[src/rtl/sram_axi_master.sv]
// SRAM-style core request port bridged to a single-beat AXI3 master.
// One transaction is in flight at a time, so responses arrive in order and rid/bid carry no information.
module sram_axi_master #(
  parameter logic [3:0] RD_ID = 4'd0,
  parameter logic [3:0] WR_ID = 4'd1
) (
  input  logic        clk,
  input  logic        resetn,
  input  logic        req,
  input  logic        wr,
  input  logic [1:0]  size,
  input  logic [31:0] addr,
  input  logic [31:0] wdata,
  input  logic [3:0]  wstrb,
  output logic        addr_ok,
  output logic        data_ok,
  output logic [31:0] rdata,
  output logic        err,
  output logic [3:0]  axi_arid,
  output logic [31:0] axi_araddr,
  output logic [3:0]  axi_arlen,
  output logic [2:0]  axi_arsize,
  output logic [1:0]  axi_arburst,
  output logic [1:0]  axi_arlock,
  output logic [3:0]  axi_arcache,
  output logic [2:0]  axi_arprot,
  output logic        axi_arvalid,
  input  logic        axi_arready,
  input  logic [3:0]  axi_rid,
  input  logic [31:0] axi_rdata,
  input  logic [1:0]  axi_rresp,
  input  logic        axi_rlast,
  input  logic        axi_rvalid,
  output logic        axi_rready,
  output logic [3:0]  axi_awid,
  output logic [31:0] axi_awaddr,
  output logic [3:0]  axi_awlen,
  output logic [2:0]  axi_awsize,
  output logic [1:0]  axi_awburst,
  output logic [1:0]  axi_awlock,
  output logic [3:0]  axi_awcache,
  output logic [2:0]  axi_awprot,
  output logic        axi_awvalid,
  input  logic        axi_awready,
  output logic [3:0]  axi_wid,
  output logic [31:0] axi_wdata,
  output logic [3:0]  axi_wstrb,
  output logic        axi_wlast,
  output logic        axi_wvalid,
  input  logic        axi_wready,
  input  logic [3:0]  axi_bid,
  input  logic [1:0]  axi_bresp,
  input  logic        axi_bvalid,
  output logic        axi_bready,
  output logic [2:0]  dbg_state
);

  typedef enum logic [2:0] {
    S_IDLE    = 3'd0,
    S_RD_ADDR = 3'd1,
    S_RD_DATA = 3'd2,
    S_WR_REQ  = 3'd3,
    S_WR_RESP = 3'd4
  } state_e;

  // Valid/ready: a beat transfers on the rising edge where valid && ready;
  // a valid, once raised, stays high with stable payload until that edge.

  state_e      state_q, state_d;
  logic [31:0] addr_q, addr_d;
  logic [1:0]  size_q, size_d;
  logic [31:0] wdata_q, wdata_d;
  logic [3:0]  wstrb_q, wstrb_d;
  logic        aw_done_q, aw_done_d;
  logic        w_done_q, w_done_d;
  logic        data_ok_q, data_ok_d;
  logic [31:0] rdata_q, rdata_d;
  logic        err_q, err_d;

  logic accept, aw_fire, w_fire, rd_fire, b_fire, wr_both;
  logic unused_ids;

  assign accept  = req && addr_ok;
  assign aw_fire = axi_awvalid && axi_awready;
  assign w_fire  = axi_wvalid && axi_wready;
  assign rd_fire = axi_rvalid && axi_rready && axi_rlast;
  assign b_fire  = axi_bvalid && axi_bready;
  assign wr_both = (aw_done_q || aw_fire) && (w_done_q || w_fire);

  always_ff @(posedge clk or negedge resetn) begin
    if (!resetn) begin
      state_q   <= S_IDLE;
      addr_q    <= 32'd0;
      size_q    <= 2'd0;
      wdata_q   <= 32'd0;
      wstrb_q   <= 4'd0;
      aw_done_q <= 1'b0;
      w_done_q  <= 1'b0;
      data_ok_q <= 1'b0;
      rdata_q   <= 32'd0;
      err_q     <= 1'b0;
    end else begin
      state_q   <= state_d;
      addr_q    <= addr_d;
      size_q    <= size_d;
      wdata_q   <= wdata_d;
      wstrb_q   <= wstrb_d;
      aw_done_q <= aw_done_d;
      w_done_q  <= w_done_d;
      data_ok_q <= data_ok_d;
      rdata_q   <= rdata_d;
      err_q     <= err_d;
    end
  end

  always_comb begin
    state_d = state_q;
    case (state_q)
      S_IDLE:    if (req) state_d = wr ? S_WR_REQ : S_RD_ADDR;
      S_RD_ADDR: if (axi_arready) state_d = S_RD_DATA;
      S_RD_DATA: if (axi_rvalid && axi_rlast) state_d = S_IDLE;
      S_WR_REQ:  if (wr_both) state_d = S_WR_RESP;
      S_WR_RESP: if (axi_bvalid) state_d = S_IDLE;
      default:   state_d = S_IDLE;
    endcase
  end

  always_comb begin
    addr_ok     = 1'b0;
    axi_arvalid = 1'b0;
    axi_rready  = 1'b0;
    axi_awvalid = 1'b0;
    axi_wvalid  = 1'b0;
    axi_bready  = 1'b0;
    case (state_q)
      S_IDLE:    addr_ok = 1'b1;
      S_RD_ADDR: axi_arvalid = 1'b1;
      S_RD_DATA: axi_rready = 1'b1;
      S_WR_REQ: begin
        axi_awvalid = !aw_done_q;
        axi_wvalid  = !w_done_q;
      end
      S_WR_RESP: axi_bready = 1'b1;
      default: ;
    endcase
  end

  always_comb begin
    addr_d    = addr_q;
    size_d    = size_q;
    wdata_d   = wdata_q;
    wstrb_d   = wstrb_q;
    aw_done_d = aw_done_q;
    w_done_d  = w_done_q;
    rdata_d   = rdata_q;
    err_d     = err_q;
    data_ok_d = rd_fire || b_fire;
    if (accept) begin
      addr_d    = addr;
      // Transfers are at most one word wide, so size 3 collapses to 2.
      size_d    = (size == 2'd3) ? 2'd2 : size;
      wdata_d   = wdata;
      wstrb_d   = wstrb;
      aw_done_d = 1'b0;
      w_done_d  = 1'b0;
    end else begin
      if (aw_fire) aw_done_d = 1'b1;
      if (w_fire)  w_done_d  = 1'b1;
    end
    if (rd_fire) begin
      rdata_d = axi_rdata;
      err_d   = (axi_rresp != 2'b00);
    end else if (b_fire) begin
      err_d   = (axi_bresp != 2'b00);
    end
  end

  assign data_ok = data_ok_q;
  assign rdata   = rdata_q;
  assign err     = err_q;

  assign axi_arid    = RD_ID;
  assign axi_araddr  = addr_q;
  assign axi_arlen   = 4'd0;
  assign axi_arsize  = {1'b0, size_q};
  assign axi_arburst = 2'b01;
  assign axi_arlock  = 2'd0;
  assign axi_arcache = 4'd0;
  assign axi_arprot  = 3'd0;

  assign axi_awid    = WR_ID;
  assign axi_awaddr  = addr_q;
  assign axi_awlen   = 4'd0;
  assign axi_awsize  = {1'b0, size_q};
  assign axi_awburst = 2'b01;
  assign axi_awlock  = 2'd0;
  assign axi_awcache = 4'd0;
  assign axi_awprot  = 3'd0;

  assign axi_wid     = WR_ID;
  assign axi_wdata   = wdata_q;
  assign axi_wstrb   = wstrb_q;
  assign axi_wlast   = 1'b1;

  assign dbg_state   = state_q;
  assign unused_ids  = ^{axi_rid, axi_bid};

endmodule

[config.mk]
export PLATFORM = ihp-sg13g2
export DESIGN_NAME = sram_axi_master
export DESIGN_NICKNAME = d
export VERILOG_FILES = /design/src/rtl/sram_axi_master.sv
export SDC_FILE = /design/constraint.sdc
export NUM_CORES = 1
export LEC_CHECK = 0
export ABC_CLOCK_PERIOD_IN_PS = 1100
export BUFFER_PORTS_ARGS = -buffer_cell sg13g2_buf_2
export CORE_AREA = 20 20 219 123
export DETAILED_ROUTE_END_ITERATION = 10
export DIE_AREA = 0 0 239 143
export PLACE_DENSITY = 0.81
export SYNTH_ARGS = -nofsm -noshare
export SYNTH_HDL_FRONTEND = slang
export SYNTH_SLANG_ARGS = --single-unit
export TNS_END_PERCENT = 20
[constraint.sdc]
create_clock -name clk -period 1.1 [get_ports clk]
set_input_delay 0.22 -clock clk [delete_from_list [all_inputs] [get_ports clk]]
set_output_delay 0.22 -clock clk [all_outputs]
set_load 0.01 [all_outputs]
==> results of run 1 <==
==> through the flow <==
step | cells | hold WS [ps] | util | TNS [ps]
final | 633 | 106.3 | 0.5951 | -1.375
after global routing | 633 | 88.66 | 0.5951 | -281.9
after CTS | 633 | 95.56 | 0.5942 | -56.70
after global placement | 610 | 291.7 | 0.5530 | 0
after floorplan | 392 | 289.7 | - | 0
after detailed placement | 610 | 291.3 | 0.5530 | -12.63
==> timing repair <==
item,4_1_cts,5_1_grt
resized for setup,6,6
setup endpoints to repair,4,23
endpoints found under the hold margin,0,0
pin swaps,1,1
setup buffers,3,0
==> power breakdown <==
group | switching [mW] | internal, mW
Clock | 1.09 | 2.18
Combinational | 2.29 | 3.00
Sequential | 0.780 | 8.09
==> final timing paths <==
path | to | startpoint
worst max-delay path | axi_awvalid | dbg_state[2]
worst min-delay path | size_q[0] | size[0]
worst max register to register | rdata[14] | dbg_state[2]
worst min register to register | size_q[0] | size_q[0]
max in group asynchronous | data_ok | resetn
min in group asynchronous | rdata[16] | resetn
==> synth_stat cells, types with 3 or more instances <==
| library cell | count |
|---|---|
| dfrbpq_1 | 109 |
| mux2_1 | 101 |
| buf_1 | 79 |
| buf_16 | 10 |
| o21ai_1 | 10 |
| nor2_1 | 6 |
| buf_8 | 4 |
| inv_1 | 4 |
| nand2_1 | 4 |
| a21oi_1 | 3 |
| nand2b_1 | 3 |
| nor3_1 | 3 |
| or2_1 | 3 |
==> state kept, by name (all words and copies together), names as in the netlist <==
| register | flops |
|---|---|
| rdata | 32 |
| data_ok | 1 |
| axi_wstrb | 4 |
| w_done_q | 1 |
| axi_araddr | 32 |
| err | 1 |
| aw_done_q | 1 |
| size_q | 2 |
| dbg_state | 3 |
| axi_wdata | 32 |
==> per-layer routing <==
layer	vias to the layer above	wire length [um]	share of wire	GRT usage
Metal5	-	0	0	0
Metal2	1513	14350	0.66	0.2482
Metal3	44	7015	0.32	0.09703
Metal4	0	244	0.011	0
Metal1	1715	-	-	-
==> kinds of logic (layout without fill, tap and decap cells) <==
| kind of cell | count (synthesis) | after routing |
|---|---|---|
| compound gates | 13 | 13 |
| simple gates | 25 | 25 |
| mux | 103 | 103 |
| other cells | 2 | 45 |
| flops | 109 | 109 |
| buf+inv | 97 | 338 |
==> critical path, delay by kind of cell, from the launching register on <==
| kind | cells | cell delay (ps) |
|---|---|---|
| buf+inv | 1 | 100 |
| simple gates | 3 | 310 |
| flops | 1 | 190 |
==> area by class of cell <==
type | instances | share of cell area
flip-flops and latches | 109 | 0.4599
multi-input cells | 141 | 0.1937
inverters | 4 | 0.002029
tie cells | 45 | 0.02810
clock inverters | 3 | 0.001405
repair buffers | 314 | 0.2504
clock buffers | 17 | 0.06447
==> impl_metrics.json, run 1 <==
{
  "numCtsBuffers": 17,
  "synth_flop_cell": "dfrbpq_1",
  "drv_fanout": 1,
  "crit_arrival_ps": 880,
  "yosys.area.top_type": "dfrbpq_1",
  "dp_hpwl_mm": 18.36,
  "synth-seq-cells": 109,
  "cts_tree": "built",
  "ys_warn_count": 1,
  "finalHoldViolations": 0,
  "fin_area_um2": 11620,
  "synth_comb_area_leader": "multiplexers",
  "die_w_um": 239,
  "worstSkewPairLatency_ps": 290,
  "drive_gt1_frac": 0.5039,
  "min_path_type": "in2reg",
  "die_y_um": 143,
  "cp_slowest_stage_delay_ps": 190,
  "static-leakage-power_nw": 593.7,
  "gr-total-overflow": 0,
  "multi_input_area_um2": 2252,
  "final_max_slew_viol_count": 0,
  "cts.sinks": 109,
  "drv_cap": 0,
  "end_kind": "output pin",
  "ff2ff_setup_slack_ps": 30,
  "yosysTopAreaCellShare": 0.6115,
  "netlist_top_cells_area": "dfrbpq_1 (61%), mux2_1 (21%), buf_1 (6.6%)",
  "die_area_um2": 34180,
  "start_kind": "flop",
  "ir_worst_vdd_v": 0.01065,
  "wl_per_cell_um": 34.14,
  "setup_viol": 1,
  "rr_worst_depth": 6,
  "violations": "fanout limit, setup timing",
  "crit_chain": "nand2b_1, or2_1, nor2_2, buf_2",
  "cts_hold_buffers": 0,
  "synthSimpleGateAreaFrac": 0.02597,
  "path_max_fanout": 4,
  "fin_crit_ps": 1101,
  "outcome": "finished, violations left",
  "total_power_mw": 17.43,
  "grt_pass1_wl_mm": 30.25,
  "antenna_found_initial": 0,
  "max_freq_mhz": 908.0,
  "antenna_cells": 0,
  "drtPass1Iterations": 4,
  "synth_compound_area_frac": 0.01351,
  "grt_max_degree": 17,
  "setup_slack_ps": -1.375,
  "antenna_left": 0,
  "regArea_um2": 5345,
  "relSlewSlack": 0.9115,
  "first_iter_violations": 206,
  "wl_mm": 21.61,
  "synth_cell_types": 23,
  "track_usage": 0.08096,
  "drc": 0,
  "place_congestion": 0.5561,
  "num_vias": 3272,
  "finalClockSkew_ps": 2.955,
  "rows": 26,
  "period_share": 1.001,
  "pre_cts_ws_ps": -7.817,
  "rsz0062_at_grt": "yes",
  "synth_xor_area_frac": 0,
  "cts_buffer_depth": 2,
  "ys_seq_area_frac": 0.6115,
  "cts_root_buffer": "buf_8",
  "fin_nets": 756,
  "synth_area_per_cell_um2": 25.02,
  "slowest_stage": "dfrbpq_2",
  "io_buffers": 262,
  "synthMuxAreaShare": 0.2165,
  "worstSetupPathType": "reg2out",
  "vias_per_cell": 5.169,
  "synthCells": 349,
  "layout_commonest_cell": "buf_2",
  "holdPathStages": 3,
  "required_ps": 880,
  "grt_pass1_vias": 3606,
  "mostFrequentLayoutCells": "buf_2 (274), dfrbpq_1 (106), mux2_1 (101)",
  "start_util": 0.4471,
  "tightestPinTransition_ps": 221.8,
  "path_clk_slew_ps": 30,
  "io_pins": 316,
  "placedInstanceArea_um2": 10800,
  "area_growth_pct": 33.10,
  "nWellTaps": 0,
  "cts_max_level": 4,
  "core_region_area_um2": 19530,
  "power_density_nw_per_um2": 1500,
  "fillers": 975,
  "synthesis.area_um2": 8733
}
Power figures use the tool's default switching activity.
==> run 2: changes to the inputs <==
==> constraint.sdc (replaced) <==
create_clock -name clk -period 1.1 [get_ports clk]
set_input_delay 0.11 -clock clk [delete_from_list [all_inputs] [get_ports clk]]
set_output_delay 0.11 -clock clk [all_outputs]
set_load 0.01 [all_outputs]
==> run 2 against run 1 <==
The run ends with fanout limit unresolved. Global-route usage rose by 0.74 points. Final cell count increased by 11%. Sequential share of layout area down 4.0 points. Cell area increased by 9.4%. Wire length is 13% higher. Via count rose by 14%. Die area unchanged. Critical path type unchanged. Largest cell class unchanged.
==> impl_metrics.json, run 2 (synthesized netlist as in run 1, its figures left out) <==
{
  "outcome": "finished, violations left",
  "violations": "fanout limit",
  "slowest_stage": "dfrbpq_1",
  "fin_nets": 824,
  "die_w_um": 239,
  "io_buffers": 262,
  "drive_gt1_frac": 0.4522,
  "fin_cells": 701,
  "worstSkewPairLatency_ps": 300,
  "first_iter_violations": 245,
  "place_congestion": 0.5572,
  "drc": 0,
  "area_growth_pct": 45.67,
  "mostFrequentLayoutCells": "buf_2 (282), dfrbpq_1 (107), mux2_1 (101)",
  "wl_mm": 24.40,
  "numCtsBuffers": 17,
  "end_kind": "output pin",
  "r2r_end": "axi_araddr[4]",
  "drv_fanout": 1,
  "hold_end": "axi_wdata[22]",
  "track_usage": 0.08836,
  "antenna_left": 0,
  "die_y_um": 143,
  "crit_arrival_ps": 960,
  "period_share": 0.9757,
  "drv_cap": 0,
  "cts.sinks": 109,
  "grt_pass1_wl_mm": 32.55,
  "finalHoldViolations": 0,
  "gr-total-overflow": 0,
  "static-leakage-power_nw": 563.2,
  "power_density_nw_per_um2": 1391,
  "dp_hpwl_mm": 18.71,
  "crit_family": "buffers and inverters",
  "max_freq_mhz": 931.8,
  "finalClockSkew_ps": 4.636,
  "setup_viol": 0,
  "fin_crit_ps": 1073,
  "layout_commonest_cell": "buf_2",
  "cts_root_buffer": "buf_8",
  "rr_worst_depth": 5,
  "grt_max_degree": 17,
  "holdPathStages": 2,
  "cts_buffer_depth": 2,
  "path_buf_inv": 3,
  "drtPass1Iterations": 4,
  "relSlewSlack": 0.9088,
  "worstHoldStart": "wdata[22]",
  "tightestPinTransition_ps": 228.7,
  "rr_startpoint": "dbg_state[0]",
  "start_kind": "flop",
  "wl_per_cell_um": 34.81,
  "dp_cells": 605,
  "grt_pass1_vias": 3742,
  "nWellTaps": 0,
  "start_util": 0.4471,
  "crit_chain": "buf_4, inv_2, or2_1, nor2_2, buf_2",
  "cts_max_level": 4,
  "final_max_slew_viol_count": 0,
  "path_max_fanout": 8,
  "num_vias": 3737,
  "total_power_mw": 17.69,
  "io_pins": 316,
  "cp_slowest_stage_delay_ps": 180,
  "vias_per_cell": 5.331,
  "core_region_area_um2": 19530,
  "antenna_cells": 0,
  "min_path_type": "in2reg",
  "ff2ff_setup_slack_ps": 50,
  "fillers": 832,
  "rsz0062_at_grt": "yes",
  "ir_worst_vdd_v": 0.01875,
  "cts_tree": "built",
  "rows": 26,
  "required_ps": 990,
  "path_clk_slew_ps": 30,
  "antenna_found_initial": 0,
  "die_area_um2": 34180,
  "worstSetupPathType": "reg2out"
}
-- run 2: changes by cell type in the layout (fill, tap and decap cells not counted), sizes merged --
cell,change
dlygate4sd3,+71
buf,-3
-- run 2: how the worst max path moves through the flow --
stage / from / end / slack (ps) / depth (start not counted)
global placement: dbg_state[2] / rdata[7] / 70 / 5
detailed placement: dbg_state[2] / rdata[8] / 30 / 5
CTS: dbg_state[2] / axi_awvalid / 10 / 4
global route: dbg_state[0] / axi_wvalid / -30 / 5
floorplan: dbg_state[0] / axi_araddr[0] / 100 / 5
finish: dbg_state[0] / axi_awvalid / 30 / 5
-- run 2: layout make-up --
cell class                 instances  area, um2  area share
tie                               45      326.6     0.02567
timing repair buffer             382       4013      0.3155
clock inverter                     3      16.33    0.001284
clock buffer                      17      749.3     0.05891
sequential                       109       5343      0.4201
multi-input combinational        141       2248      0.1767
inverter                           4      23.59    0.001854
-- run 2: through the flow --
stage	utilization	worst slack, ps	setup TNS [ps]	instance area [um2]	hold slack [ps]
final	0.6513	26.75	0	12720	10.61
after global routing	0.6513	-34.92	-62.86	12720	-2.171
after CTS	0.6343	13.62	0	12390	0.2565
after detailed placement	0.5491	26.19	0	10720	288.2
after global placement	0.5491	70.86	0	10720	287.9
after floorplan	-	102.3	0	9045	207.0
-- run 2: layer usage --
| metal | track usage | up-vias | wire (um) |
|---|---|---|---|
| Metal1 | - | 1851 | - |
| Metal2 | 0.2779 | 1781 | 15900 |
| Metal3 | 0.09920 | 105 | 7553 |
| Metal4 | 0.001997 | 0 | 950 |
| Metal5 | 0 | - | 0 |
-- run 2: timing repair --
| action | in CTS | in global routing |
|---|---|---|
| setup buffers | 3 | 2 |
| hold endpoints to repair | 53 | 18 |
| gates resized for setup | 5 | 7 |
| pin swaps | 1 | 1 |
| endpoints found under the setup margin | 3 | 20 |
| cloned | 0 | 0 |
| hold buffers | 53 | 18 |
-- run 2: worst register-to-register path, delay by kind of cell (launching register included) --
kind,cells,stage delay (ps)
flops,1,180
simple gates,2,330
buf+inv,2,260
mux,1,160
-- run 2: power by group --
| part | switching [mW] | internal, mW |
|---|---|---|
| registers | 0.828 | 8.09 |
| clock network | 1.11 | 2.18 |
| logic | 2.39 | 3.09 |
| total | 4.33 | 13.4 |
==> run 3: changes to the inputs <==
--- a/config.mk
+++ b/config.mk
@@ -10,7 +10,7 @@
 export CORE_AREA = 20 20 219 123
 export DETAILED_ROUTE_END_ITERATION = 10
 export DIE_AREA = 0 0 239 143
-export PLACE_DENSITY = 0.81
+export PLACE_DENSITY = 0.89
 export SYNTH_ARGS = -nofsm -noshare
 export SYNTH_HDL_FRONTEND = slang
 export SYNTH_SLANG_ARGS = --single-unit
==> run 3 against run 2 <==
The flow finishes with violations (fanout limit, setup timing). Clock power hardly changed. Fmax is 3.9% lower. Worst hold slack hardly changed. Cell area is 0.17% higher. Register-to-register slack worse by 40 ps. Sequential power hardly changed. Utilization is 0.11 points higher. Sequential share of layout area is 0.072 points lower. Non-clock buffer count is 3 higher. First-iteration DRC count is 23% higher. Clock-buffer cell count stayed put. Combinational power is 2% higher. Critical path type unchanged. Critical endpoint is now axi_wvalid.
==> impl_metrics.json, run 3 (synthesized netlist as in run 1, its figures left out) <==
{
  "nWellTaps": 0,
  "num_vias": 3836,
  "static-leakage-power_nw": 561.8,
  "crit_family": "simple AND/OR/NAND/NOR gates",
  "min_path_type": "in2reg",
  "holdPathStages": 2,
  "wl_mm": 25.26,
  "mostFrequentLayoutCells": "buf_2 (272), dfrbpq_1 (107), mux2_1 (101)",
  "io_pins": 316,
  "final_max_slew_viol_count": 0,
  "cts_root_buffer": "buf_8",
  "cp_slowest_stage_delay_ps": 190,
  "cp.depth": 5,
  "pre_cts_ws_ps": 14.67,
  "holdWs_ps": 10.18,
  "worstSkewPairLatency_ps": 290,
  "setup_tns_ps": -16.50,
  "timing.critical_path.mode_cell": "buf_2",
  "io_buffers": 262,
  "drive_gt1_frac": 0.4403,
  "dp_cells": 611,
  "rsz0062_at_grt": "yes",
  "first_iter_violations": 302,
  "tightestPinTransition_ps": 234.2,
  "fin_cells": 704,
  "rr_worst_depth": 5,
  "total_power_mw": 17.85,
  "crit_arrival_ps": 1010,
  "grt_pass1_wl_mm": 33.47,
  "drtPass1Iterations": 4,
  "fin_crit_ps": 1116,
  "fin_nets": 827,
  "antenna_cells": 0,
  "dp_hpwl_mm": 19.00,
  "drv_cap": 0,
  "cts.sinks": 109,
  "cts_max_level": 4,
  "slowest_stage": "dfrbpq_2",
  "core_region_area_um2": 19530,
  "required_ps": 990,
  "grt_max_degree": 17,
  "wl_per_cell_um": 35.88,
  "fin_area_um2": 12740,
  "worstSetupPathType": "reg2out",
  "rr_startpoint": "dbg_state[0]",
  "p_int_mw": 13.42,
  "start_kind": "flop",
  "numCtsBuffers": 17,
  "place_congestion": 0.5372,
  "rows": 26,
  "setup_viol": 1,
  "path_clk_slew_ps": 30,
  "path_max_fanout": 3,
  "ir_worst_vdd_v": 0.01873,
  "crit_chain": "nand2b_1, buf_2, or2_1, nor2_1, buf_2",
  "start_util": 0.4471,
  "antenna_found_initial": 0,
  "die_w_um": 239,
  "track_usage": 0.09046,
  "cts_buffer_depth": 2,
  "p_seq_frac": 0.501,
  "drc": 0,
  "power_density_nw_per_um2": 1401,
  "finalHoldViolations": 0,
  "placedInstanceArea_um2": 10740,
  "worstHoldStart": "axi_rdata[21]",
  "antenna_left": 0,
  "die_area_um2": 34180,
  "violations": "fanout limit, setup timing",
  "vias_per_cell": 5.449,
  "outcome": "finished, violations left",
  "final_util": 0.6525,
  "ff2ff_setup_slack_ps": 10,
  "layout_commonest_cell": "buf_2",
  "setup_slack_ps": -16.50,
  "gr-total-overflow": 0,
  "fillers": 826,
  "drv_fanout": 1,
  "max_freq_mhz": 895.7,
  "relSlewSlack": 0.9066,
  "path_buf_inv": 2,
  "die_y_um": 143,
  "power_switching_mw": 4.428,
  "area_growth_pct": 45.92,
  "finalClockSkew_ps": 3.083,
  "r2r_end": "axi_wdata[8]",
  "power_frac_clock": 0.185,
  "cts_tree": "built",
  "p_comb_frac": 0.314,
  "end_kind": "output pin",
  "switching_share": 0.2481,
  "period_share": 1.015,
  "hold_end": "rdata[21]",
  "grt_pass1_vias": 3812
}
-- run 3: cell types whose count changed in the layout (fill, tap and decap cells not counted), sizes merged --
| cell | before | now |
|---|---|---|
| dlygate4sd3 | 71 | 69 |
| buf | 328 | 333 |
-- run 3: worst max path at each step --
stage,start,to
floorplan,dbg_state[0],axi_araddr[0]
global placement,dbg_state[0],axi_araddr[6]
finish,dbg_state[2],axi_wvalid
detailed placement,dbg_state[0],axi_araddr[6]
global route,dbg_state[2],axi_wvalid
CTS,dbg_state[0],axi_awvalid
-- run 3: power groups by stage --
stage | clock, mW | sequential [mW] | combinational [mW]
after detailed placement | 0 | 8.91 | 5.28
after floorplan | 0 | 9.11 | 2.83
after global routing | 3.49 | 9.10 | 5.96
after CTS | 3.35 | 8.89 | 5.45
after global placement | 0 | 8.86 | 5.13
final | 3.30 | 8.95 | 5.60
-- run 3: what timing repair did --
action	in CTS	in global routing
hold buffers	60	9
endpoints found under the hold margin	60	9
pin swaps	0	1
endpoints found under the setup margin	3	27
resized for setup	4	15
setup buffers	0	4
gates cloned	0	0
-- run 3: metal layers --
layer / share of wire / wire, um / vias up / GRT usage
Metal5: 0.0018 / 46 / - / 0
Metal2: 0.67 / 16930 / 1850 / 0.2918
Metal3: 0.28 / 7089 / 124 / 0.09525
Metal1: - / - / 1856 / -
Metal4: 0.047 / 1187 / 6 / 0.003328
-- run 3: worst reg2reg max path, stage by stage, from the launching register on --
cell and delay, ps:
dfrbpq_1 200, nand2b_2 140, or3_2 220, buf_8 110
buf_2 120, mux2_1 170
-- run 3: final cells by class --
class	instances	area (um2)	area share
clock buffer	17	749.3	0.05881
sequential	109	5343	0.4193
timing repair buffer	385	4044	0.3174
tie	45	326.6	0.02563
multi-input combinational	141	2239	0.1757
clock inverter	3	16.33	0.001282
inverter	4	23.59	0.001851
